$ cat src/rtl/sample_mgmt_mc.sv
// ---------------------------------------------------------------------------
// sample_mgmt_mc
//
// Sample acquisition manager. Per record it latches a source (ADC or UART
// FIFO), then repeatedly requests one raw sample, waits for its read strobe
// with a bounded timeout, and delivers the offset-corrected signed sample.
//
// Ports
//   i_clk, i_nrst            clock (rising edge), synchronous active-low reset
//   i_src                    source select (0 = ADC, 1 = FIFO), latched in INIT
//   i_enable                 allows new requests from IDLE
//   i_new_record             restart the record from INIT
//   i_convst_tick            ADC sample-rate tick
//   o_adc_convst             ADC conversion start (one cycle)
//   i_adc_busy, i_adc_rd_valid, i_adc_data    ADC status / data
//   o_fifo_req               FIFO read request (one cycle)
//   i_fifo_empty, i_fifo_rd_valid, i_fifo_data FIFO status / data
//   o_ecg_signal             converted sample (raw - DATA_OFFSET), held
//   o_ecg_signal_valid       one-cycle strobe for a new o_ecg_signal
//   o_ctr                    samples delivered in the current record
//   o_src_active             source latched for the current record
//   o_timeout                one-cycle pulse after a wait abort
//   o_err_cnt                saturating count of wait aborts
// ---------------------------------------------------------------------------
module sample_mgmt_mc #(
   parameter int DATA_WIDTH  = 11,
   parameter int CTR_WIDTH   = 24,
   parameter int TO_WIDTH    = 16,
   parameter int TO_CYCLES   = 5000,
   parameter int DATA_OFFSET = 1024,
   parameter int ERR_WIDTH   = 8
) (
   input  logic                         i_clk,
   input  logic                         i_nrst,
   input  logic                         i_src,
   input  logic                         i_enable,
   input  logic                         i_new_record,
   input  logic                         i_convst_tick,
   output logic                         o_adc_convst,
   input  logic                         i_adc_busy,
   input  logic                         i_adc_rd_valid,
   input  logic [DATA_WIDTH-1:0]        i_adc_data,
   output logic                         o_fifo_req,
   input  logic                         i_fifo_empty,
   input  logic                         i_fifo_rd_valid,
   input  logic [DATA_WIDTH-1:0]        i_fifo_data,
   output logic signed [DATA_WIDTH-1:0] o_ecg_signal,
   output logic                         o_ecg_signal_valid,
   output logic [CTR_WIDTH-1:0]         o_ctr,
   output logic                         o_src_active,
   output logic                         o_timeout,
   output logic [ERR_WIDTH-1:0]         o_err_cnt
);

   localparam logic [DATA_WIDTH-1:0] OFFSET   = DATA_WIDTH'(DATA_OFFSET);
   localparam logic [TO_WIDTH-1:0]   TO_LIMIT = TO_WIDTH'(TO_CYCLES);

   typedef enum logic [2:0] {
      INIT,
      IDLE,
      SAMPLE_REQ,
      SAMPLE_WAIT,
      SAMPLE_VALID
   } state_t;

   state_t                  state_reg, state_next;
   logic                    src_reg, src_next;
   logic [CTR_WIDTH-1:0]    ctr_reg, ctr_next;
   logic [TO_WIDTH-1:0]     to_cnt_reg, to_cnt_next;
   logic [ERR_WIDTH-1:0]    err_reg, err_next;
   logic [DATA_WIDTH-1:0]   sig_reg, sig_next;
   logic                    timeout_reg, timeout_next;

   // Handshake signals of the latched source; the other source is ignored.
   logic                    sel_ready;
   logic                    sel_valid;
   logic [DATA_WIDTH-1:0]   sel_data;

   assign sel_ready = src_reg ? !i_fifo_empty : (i_convst_tick & !i_adc_busy);
   assign sel_valid = src_reg ? i_fifo_rd_valid : i_adc_rd_valid;
   assign sel_data  = src_reg ? i_fifo_data : i_adc_data;

   always_ff @(posedge i_clk) begin
      if (!i_nrst) begin
         state_reg   <= INIT;
         src_reg     <= 1'b0;
         ctr_reg     <= '0;
         to_cnt_reg  <= '0;
         err_reg     <= '0;
         sig_reg     <= '0;
         timeout_reg <= 1'b0;
      end else begin
         state_reg   <= state_next;
         src_reg     <= src_next;
         ctr_reg     <= ctr_next;
         to_cnt_reg  <= to_cnt_next;
         err_reg     <= err_next;
         sig_reg     <= sig_next;
         timeout_reg <= timeout_next;
      end
   end

   always_comb begin
      state_next   = state_reg;
      src_next     = src_reg;
      ctr_next     = ctr_reg;
      to_cnt_next  = to_cnt_reg;
      err_next     = err_reg;
      sig_next     = sig_reg;
      timeout_next = 1'b0;

      // A record restart beats everything in flight: no capture, no count,
      // no timeout accounting for the abandoned request.
      if (i_new_record) begin
         state_next = INIT;
      end else begin
         case (state_reg)
            INIT: begin
               src_next    = i_src;
               ctr_next    = '0;
               to_cnt_next = '0;
               state_next  = IDLE;
            end
            IDLE: begin
               if (i_enable && sel_ready) begin
                  state_next = SAMPLE_REQ;
               end
            end
            SAMPLE_REQ: begin
               to_cnt_next = '0;
               state_next  = SAMPLE_WAIT;
            end
            SAMPLE_WAIT: begin
               // Valid is tested first so a strobe arriving in the very cycle
               // the counter reaches the limit is still accepted.
               if (sel_valid) begin
                  sig_next   = sel_data - OFFSET;
                  ctr_next   = ctr_reg + CTR_WIDTH'(1);
                  state_next = SAMPLE_VALID;
               end else if ((to_cnt_reg + TO_WIDTH'(1)) == TO_LIMIT) begin
                  // Abort is registered: the pulse and the new error count
                  // appear together in the following IDLE cycle.
                  timeout_next = 1'b1;
                  to_cnt_next  = '0;
                  if (err_reg != '1) begin
                     err_next = err_reg + ERR_WIDTH'(1);
                  end
                  state_next = IDLE;
               end else begin
                  to_cnt_next = to_cnt_reg + TO_WIDTH'(1);
               end
            end
            SAMPLE_VALID: begin
               state_next = IDLE;
            end
            default: begin
               state_next = INIT;
            end
         endcase
      end
   end

   // Requests are pure decodes of the state register, so they are exactly
   // one cycle wide and cannot be affected by input glitches.
   assign o_adc_convst       = (state_reg == SAMPLE_REQ) && !src_reg;
   assign o_fifo_req         = (state_reg == SAMPLE_REQ) && src_reg;
   assign o_ecg_signal_valid = (state_reg == SAMPLE_VALID);
   assign o_ecg_signal       = sig_reg;
   assign o_ctr              = ctr_reg;
   assign o_src_active       = src_reg;
   assign o_timeout          = timeout_reg;
   assign o_err_cnt          = err_reg;

endmodule

$ cat config.mk
export PLATFORM = ihp-sg13g2
export DESIGN_NAME = sample_mgmt_mc
export DESIGN_NICKNAME = d
export VERILOG_FILES = /design/src/rtl/sample_mgmt_mc.sv
export SDC_FILE = /design/constraint.sdc
export NUM_CORES = 1
export LEC_CHECK = 0
export BUFFER_PORTS_ARGS = -buffer_cell sg13g2_buf_2
export CAP_MARGIN = 20
export CORE_MARGIN = 22
export CORE_UTILIZATION = 45
export DETAILED_ROUTE_END_ITERATION = 10
export GPL_ROUTABILITY_DRIVEN = 0
export PLACE_DENSITY = 0.8
export SLEW_MARGIN = 20
export SYNTH_ARGS = -nofsm -noshare
export SYNTH_HDL_FRONTEND = slang
export SYNTH_SLANG_ARGS = --single-unit
$ cat constraint.sdc
create_clock -name i_clk -period 4.7 [get_ports i_clk]
set_input_delay 0 -clock i_clk [delete_from_list [all_inputs] [get_ports i_clk]]
set_output_delay 0 -clock i_clk [all_outputs]
set_load 0.05 [all_outputs]
# Yosys cells after proc, flatten, opt, wreduce, memory -nomap -nowiden
# Cells that the tools add are included.
[word_totals]
in_bits = 32
latchBits = 0
rom_bits = 0
ram_bits = 0
out_inout_bits = 48
word_cells = 58
mem_count = 0
register_bits = 64
[op_classes]
shift = 0
n_addsub = 4
reduce_logical = 19
multipliers = 0
div_mod_pow = 0
bitwise = 5
eq_ne = 10
muxes = 13
magnitude_cmp = 0
[op_table]
columns = ["cell", "count"]
rows = [
  ["$pmux 24 s2", 1],
  ["$mux 16", 2],
  ["$pmux 16 s2", 1],
  ["$add 24x1->24 const B", 1],
  ["$mux 24", 1],
  ["$add 16x1->16 const B", 1],
  ["$eq 16x13->1 const B", 1],
  ["$pmux 3 s4", 1],
  ["$mux 11", 1],
  ["$sub 11x11->11 const B", 1],
  ["$mux 3", 3],
  ["$reduce_and 3->1", 3],
  ["$add 8x1->8 const B", 1],
  ["$ne 8x8->1 const B", 1],
  ["$eq 3x2->1 const B", 2],
  ["$ne 2x2->1 const B", 3],
  ["$reduce_or 2->1", 3],
  ["$reduce_and 5->1", 1],
  ["$not 1->1", 4],
  ["$reduce_and 2->1", 2],
  ["$reduce_bool 2->1", 2],
  ["$reduce_or 4->1", 1],
  ["$eq 3x1->1 const B", 1],
  ["$eq 3x3->1 const B", 1],
  ["6 further kinds", 12],
]

# Longest topological paths before layout
# Gate-level depths: netlist (run 1).
[depth]
depth_word = 6
depth_mapped = 9
depth_no_buf = 6

# Least setup slack after synthesis (run 1)
# Ideal clock, no wire load.
[synth_path]
path_type = "flip-flop to flip-flop"
from = "register src_reg, in the netlist o_src_active"
to = "register err_reg[1], in the netlist o_err_cnt[1]"
n_path_buf = 3
stages_incl_launch_ff = 10
setup_time_ps = 122
period_less_slack_ps = 1606
arrival_ps = 1484
path_slack_ps = 3094
t_required_ps = 4578
path_cell_list = "dfrbpq_1 -> buf_4 -> mux2_2 -> or3_1 -> buf_1 -> a21oi_1 -> nand4_1 -> buf_4 -> nor2_1 -> mux2_1"
[synth_via]
elab_chain_cells = 3
[synth_rtl]
columns = ["item", "line_no", "rtl"]
rows = [
  ["from (decl)", "67", "logic src_reg, src_next;"],
  ["from (signal assigned)", "94", "src_reg <= src_next;"],
  ["$mux 1", "80", "assign sel_valid = src_reg ? i_fifo_rd_valid : i_adc_rd_valid;"],
  ["$not 1->1 (no line)", "n/a", ""],
  ["$reduce_and 5->1 (no line)", "n/a", ""],
  ["to (signal assigned)", "97", "err_reg <= err_next;"],
  ["to (decl)", "70", "logic [ERR_WIDTH-1:0] err_reg, err_next;"],
]
# No other way between the ends.
# A chain may end at the register's enable or synchronous reset.

# Final worst setup path (run 1)
[layout_path]
from = "register to_cnt_reg[5]"
to = "register to_cnt_reg[12]"
[layout_via]
elab_chain_cells = 5
[layout_rtl]
columns = ["item", "line_no", "rtl"]
rows = [
  ["from (decl)", "69", "logic [TO_WIDTH-1:0] to_cnt_reg, to_cnt_next;"],
  ["from (signal assigned)", "96", "to_cnt_reg <= to_cnt_next;"],
  ["$add 16x1->16 (*)", "140, 150", ""],
  ["$eq 16x13->1", "140", "end else if ((to_cnt_reg + TO_WIDTH'(1)) == TO_LIMIT) begin"],
  ["$mux 16 (*)", "140", ""],
  ["$mux 16 (*)", "136", "if (sel_valid) begin"],
  ["$pmux 16 s2 (*)", "117", "case (state_reg)"],
]
# Every way passes the cells marked *; elsewhere a longest branch is shown, timed or not. The select of a mux whose other input is x is not followed.

==> results of run 1 <==
-- final timing paths --
check	start	cells past startpoint	to
setup reg to reg	to_cnt_reg[5]	6	to_cnt_reg[12]
setup / recovery	to_cnt_reg[5]	6	to_cnt_reg[12]
hold reg to reg	to_cnt_reg[15]	1	to_cnt_reg[15]
hold / removal	i_adc_busy	5	state_reg[1]
-- metrics by stage --
step,utilization [%],hold slack (ns),setup WS (ns)
after global routing,60.1,0.0296,2.89
after detailed placement,54.3,0.154,3.04
after floorplan,-,0.0587,3.09
after CTS,60.1,0.0258,3.04
final,60.1,0.0383,3.01
after global placement,54.3,0.151,3.09
-- worst max-delay path, cell delays in order, from the launching register on --
cell	delay (ns)
dfrbpq_1	0.25
nand4_1	0.23
nor4_2	0.29
mux2_2	0.25
nand3_1	0.13
nand4_1	0.26
o21ai_1	0.14
-- per-layer routing --
layer | share of wire, % | global-route usage, % | vias up
Metal1 | - | - | 1786
Metal2 | 54 | 18.4 | 1450
Metal3 | 42 | 10.3 | 83
Metal4 | 3.1 | 0 | 0
Metal5 | 0 | 0 | -
-- cell usage after synthesis (5+ instances only) --
cell,instances
and3_1,10
nand3_1,15
nand2b_1,8
a21oi_1,28
xnor2_1,7
nand4_1,16
or3_1,5
nand2_1,27
buf_1,15
or2_1,5
and2_1,8
a22oi_1,11
mux2_1,13
nor3_1,21
xor2_1,12
dfrbpq_1,64
o21ai_1,27
inv_1,19
nor2_1,71
-- where the power goes --
part | switching, mW | internal [mW] | total [mW]
Combinational | 0.0313 | 0.0321 | 0.0634
Sequential | 0.00119 | 0.738 | 0.739
Clock | 0.152 | 0.256 | 0.409
-- layout make-up --
cell class	instances	area, um2
clock buffer	17	392
fill	739	5610
inverter	19	103
multi-input combinational	308	3080
sequential	64	3140
tie	64	464
timing repair buffer	123	1270
-- cells by family after synthesis --
group | count (synthesis) | synth area share [%]
DFF | 64 | 48.2
xor gates and xnor gates | 19 | 4.24
muxes | 15 | 4.24
AOI/OAI and AO/OA | 69 | 10.1
other | 1 | 0.112
and+or+nand+nor | 205 | 28.8
buffers and inverters | 38 | 4.21
==> run_results.csv, run 1 <==
group,metric,value,unit
route,wl,13400,um
timing,setup_viol,0,
critical_path,crit_type,"flip-flop to flip-flop",
global_routing,overflow,0,
timing,worstMarginPinSlew,0.436,ns
global_routing,grt_pass1_wl,21100,um
floorplan,initial_core_util,46.2,%
synthesis,synth_cell_types,35,
timing,drv_slew,0,
cells_and_area,final_net_count,629,
timing,fin_setup_tns,0,ns
timing,period_needed,1.69,ns
cells_and_area,final_common_cell,"buf_2",
synthesis,synth_area,6500,um2
route,metal2_length,7290,um
floorplan,dieArea,27000,um2
clock_network,cts_hold_buf,26,
route,final_antenna_net_count,0,
clock_network,root_buffer,"buf_4",
cells_and_area,fin_cells,595,
cells_and_area,antenna-diode-count,0,
timing,drv_fanout,1,
synthesis,ys_seq_area_share,48.2,%
route,dr.pass1.iters,4,
timing,period_share,35.9,%
hold_path,worstHoldPathType,"input port to flip-flop",
power_and_ir_drop,power.total,1.21,mW
route,drtIter0Drc,191,
critical_path,arrival,1.88,ns
flow_run,drv_cap,0,
route,num_vias,3319,
synthesis,synth_top_cells_by_area,"dfrbpq_1 (48%), nor2_1 (7.9%), a21oi_1 (3.9%)",
floorplan,n_tap_cell,0,
cells_and_area,drive_gt1_share,17.8,%
timing,skew,0.00800,ns
clock_network,cts_num_sinks,64,
timing,rsz0062_at_grt,"no",
clock_network,clk_pin_slew,0.03,ns
global_routing,grt_max_degree,17,
floorplan,pin_count,80,
critical_path,reg2reg_slack,3.01,ns
status,outcome,"finished with violations",
place,hpwlAfterDp,10200,um
place,io_buffers,79,
timing,hold_viol,0,
clock_network,clk_latency,0.33,ns
power_and_ir_drop,leakage,398,nW
power_and_ir_drop,p_per_area,143,nW/um2
timing,slew_headroom,82.6,%
synthesis,synthCells,411,
place,placed_cell_area,7640,um2
route,drc_errors,0,
cells_and_area,largest_reg_flops,24,
critical_path,end_kind,"flip-flop",
critical_path,crit_fanout,8,
critical_path,cp-start-kind,"flip-flop",
power_and_ir_drop,ir_worst_vdd,2.25,mV
synthesis,ys.flop_type,"dfrbpq_1",
cells_and_area,syn2layout_area_growth,30.0,%
route,viasPerCell,5.58,
clock_network,cts_tree,"built",
clock_network,htree_levels,4,
critical_path,crit_required,4.89,ns
synthesis,ys_warn_count,1,
global_routing,antenna_found_initial,0,
clock_network,clockBufferDepth,2,
global_routing,grt_pass1_vias,3348,
route,avgRoutedWirePerCell,22.5,um
global_routing,grt_usage,6.93,%
clock_network,cts_buffers,17,
floorplan,die_w,164,um
synthesis,ys_ff_latch,64,
place,dp_cells,552,
synthesis,postSynthAreaPerCell,15.8,um2
synthesis,synth_top_area_share,48.2,%
route,wl_metal3,5690,um
floorplan,core,14100,um2
route,wl_metal4,420,um
status,violations,"max-fanout violations",
clock_network,cts_resized,0,
cells_and_area,final_area,8450,um2
cells_and_area,layout_common_cells,"buf_2 (79), nor2_1 (71), dfrbpq_1 (64), tiehi (64), a21oi_1 (28)",
synthesis,yosysTopAreaCell,"dfrbpq_1",
clock_network,cts_setup_buffers,0,
floorplan,num_rows,31,
timing,fmax,592,MHz
floorplan,fp.dieH,164,um
Note: power is estimated with default switching activity, not from simulation.
==> run 2, diff against run 1 <==
Settings changed: PLACE_DENSITY 0.8 to 0.83.
Clock period 4.7 ns to 1.47 ns, I/O delays scaled along.
==> run_results.csv, run 2 (synthesis gave the netlist of run 1 again) <==
group,metric,value,unit
route,drc_errors,0,
global_routing,grt_use_metal2,20.3,%
route,wl,14600,um
timing,skew,0.00311,ns
critical_path,cp_num_buf_inv,2,
floorplan,initial_core_util,46.2,%
global_routing,grt_pass1_vias,3507,
timing,setup_viol,0,
critical_path,critPathSlowestCell,"dfrbpq_1",
timing,worstMarginPinSlew,0.290,ns
global_routing,grt_util_metal4,0.138,%
global_routing,antenna_found_initial,0,
hold_path,holdPathStages,5,
cells_and_area,final_common_cell,"buf_2",
timing,hold_viol,0,
timing,period_needed,1.40,ns
power_and_ir_drop,p_per_area,456,nW/um2
floorplan,num_rows,31,
power_and_ir_drop,leakage,373,nW
clock_network,clk_pin_slew,0.03,ns
route,drtIter0Drc,176,
cells_and_area,fin_cells,642,
timing,fmax,713,MHz
floorplan,pin_count,80,
floorplan,dieArea,27000,um2
clock_network,clk_latency,0.33,ns
timing,drv_slew,0,
clock_network,cts_num_sinks,64,
critical_path,crit_fanout,8,
place,placed_cell_area,7840,um2
power_and_ir_drop,ir_worst_vdd,11.1,mV
floorplan,fp.dieH,164,um
hold_path,worstHoldPathType,"input port to flip-flop",
status,outcome,"finished with violations",
critical_path,cpPeakStageDelay,0.24,ns
critical_path,critPathTopFamily,"simple AND/OR/NAND/NOR gates",
timing,rsz0062_at_grt,"yes",
floorplan,n_tap_cell,0,
critical_path,crit_required,1.68,ns
cells_and_area,final_area,8810,um2
global_routing,grt_pass1_wl,22400,um
critical_path,crit_cells,8,
cells_and_area,drive_gt1_share,17.6,%
floorplan,core,14100,um2
clock_network,root_buffer,"buf_4",
global_routing,overflow,0,
timing,fin_setup_tns,0,ns
global_routing,grt.metal3_usage,10.6,%
status,violations,"max-fanout violations",
route,num_vias,3561,
critical_path,r2r-start,"to_cnt_reg[9]",
timing,slew_headroom,88.4,%
clock_network,clockBufferDepth,2,
cells_and_area,antenna-diode-count,0,
global_routing,grt_usage,7.47,%
clock_network,cts_tree,"built",
hold_path,worstHoldStart,"i_adc_busy",
timing,period_share,95.4,%
timing,drv_fanout,1,
route,final_antenna_net_count,0,
global_routing,grt-busiest-layer,"Metal2",
route,viasPerCell,5.55,
critical_path,crit_start,"to_cnt_reg[9]",
cells_and_area,final_net_count,661,
cells_and_area,layout_common_cells,"buf_2 (83), nor2_1 (71), tiehi (64), dfrbpq_1 (62), buf_1 (61)",
place,io_buffers,79,
cells_and_area,syn2layout_area_growth,35.6,%
cells_and_area,largest_reg_flops,24,
route,dr.pass1.iters,4,
critical_path,r2r_cells,8,
clock_network,htree_levels,4,
floorplan,die_w,164,um
critical_path,crit_chain,"nand2_2 > or4_2 > nor4_2 > nand4_1 > buf_2 > buf_1 > o21ai_1 > a21oi_1",
place,dp_cells,578,
place,hpwlAfterDp,10900,um
critical_path,end_kind,"flip-flop",
route,avgRoutedWirePerCell,22.7,um
global_routing,grt_max_degree,17,
critical_path,crit_type,"flip-flop to flip-flop",
flow_run,drv_cap,0,
power_and_ir_drop,power.total,4.02,mW
critical_path,arrival,1.62,ns
critical_path,cp-start-kind,"flip-flop",
clock_network,cts_buffers,17,
-- run 2: changes by cell type in the layout (fill, tap and decap cells not counted) --
cell      change
dfrbpq_1      -2
nor4_2        +1
nor4_1        -1
dfrbpq_2      +2
buf_1        +43
buf_2         +4
-- run 2: power breakdown --
part / internal [mW] / total (mW) / switching (mW)
logic: 0.104 / 0.210 / 0.105
registers: 2.36 / 2.36 / 0.00365
clock network: 0.934 / 1.44 / 0.509
-- run 2: path summary, 6_finish.rpt --
| path | slack, ns | to |
|---|---|---|
| max | 0.07 | o_err_cnt[3] |
| min | 0.07 | state_reg[1] |
| max reg2reg | 0.07 | o_err_cnt[3] |
| min reg2reg | 0.31 | o_ecg_signal[10] |
-- run 2: area by class of cell --
| cell class | count | area, um2 |
|---|---|---|
| flip-flops and latches | 64 | 3140 |
| clock buffers | 32 | 501 |
| tie cells | 64 | 464 |
| fillers | 745 | 5250 |
| repair buffers | 155 | 1510 |
| multi-input cells | 308 | 3100 |
| inverters | 19 | 103 |
-- run 2: worst register-to-register path: stages (launching register included) --
cell and delay [ns]:
dfrbpq_1 0.24, nand2_2 0.10, or4_2 0.24, nor4_2 0.12, nand4_1 0.16, buf_2 0.14, buf_1 0.09, o21ai_1 0.10
a21oi_1 0.07
-- run 2: timing repair --
action | CTS | global route
hold buffers | 26 | 0
hold endpoints to repair | 20 | 0
resized for setup | 0 | 4
endpoints found under the setup margin | 0 | 17
setup buffers | 0 | 6
-- run 2: stage by stage --
| step | setup slack [ns] | utilization [%] | hold WS (ns) |
|---|---|---|---|
| detailed placement | 0.0328 | 55.7 | 0.145 |
| CTS | 0.0241 | 62.3 | 0.0514 |
| finish | 0.0676 | 62.7 | 0.0679 |
| global placement | 0.112 | 55.7 | 0.148 |
| global route | -0.0427 | 62.7 | 0.0731 |
| floorplan | -0.00820 | - | 0.0587 |
-- run 2: per-layer routing --
layer	vias up	routed length [um]	share of wire, %
Metal5	-	0	0
Metal4	0	540	3.7
Metal3	99	5910	41
Metal2	1595	8130	56
Metal1	1867	-	-
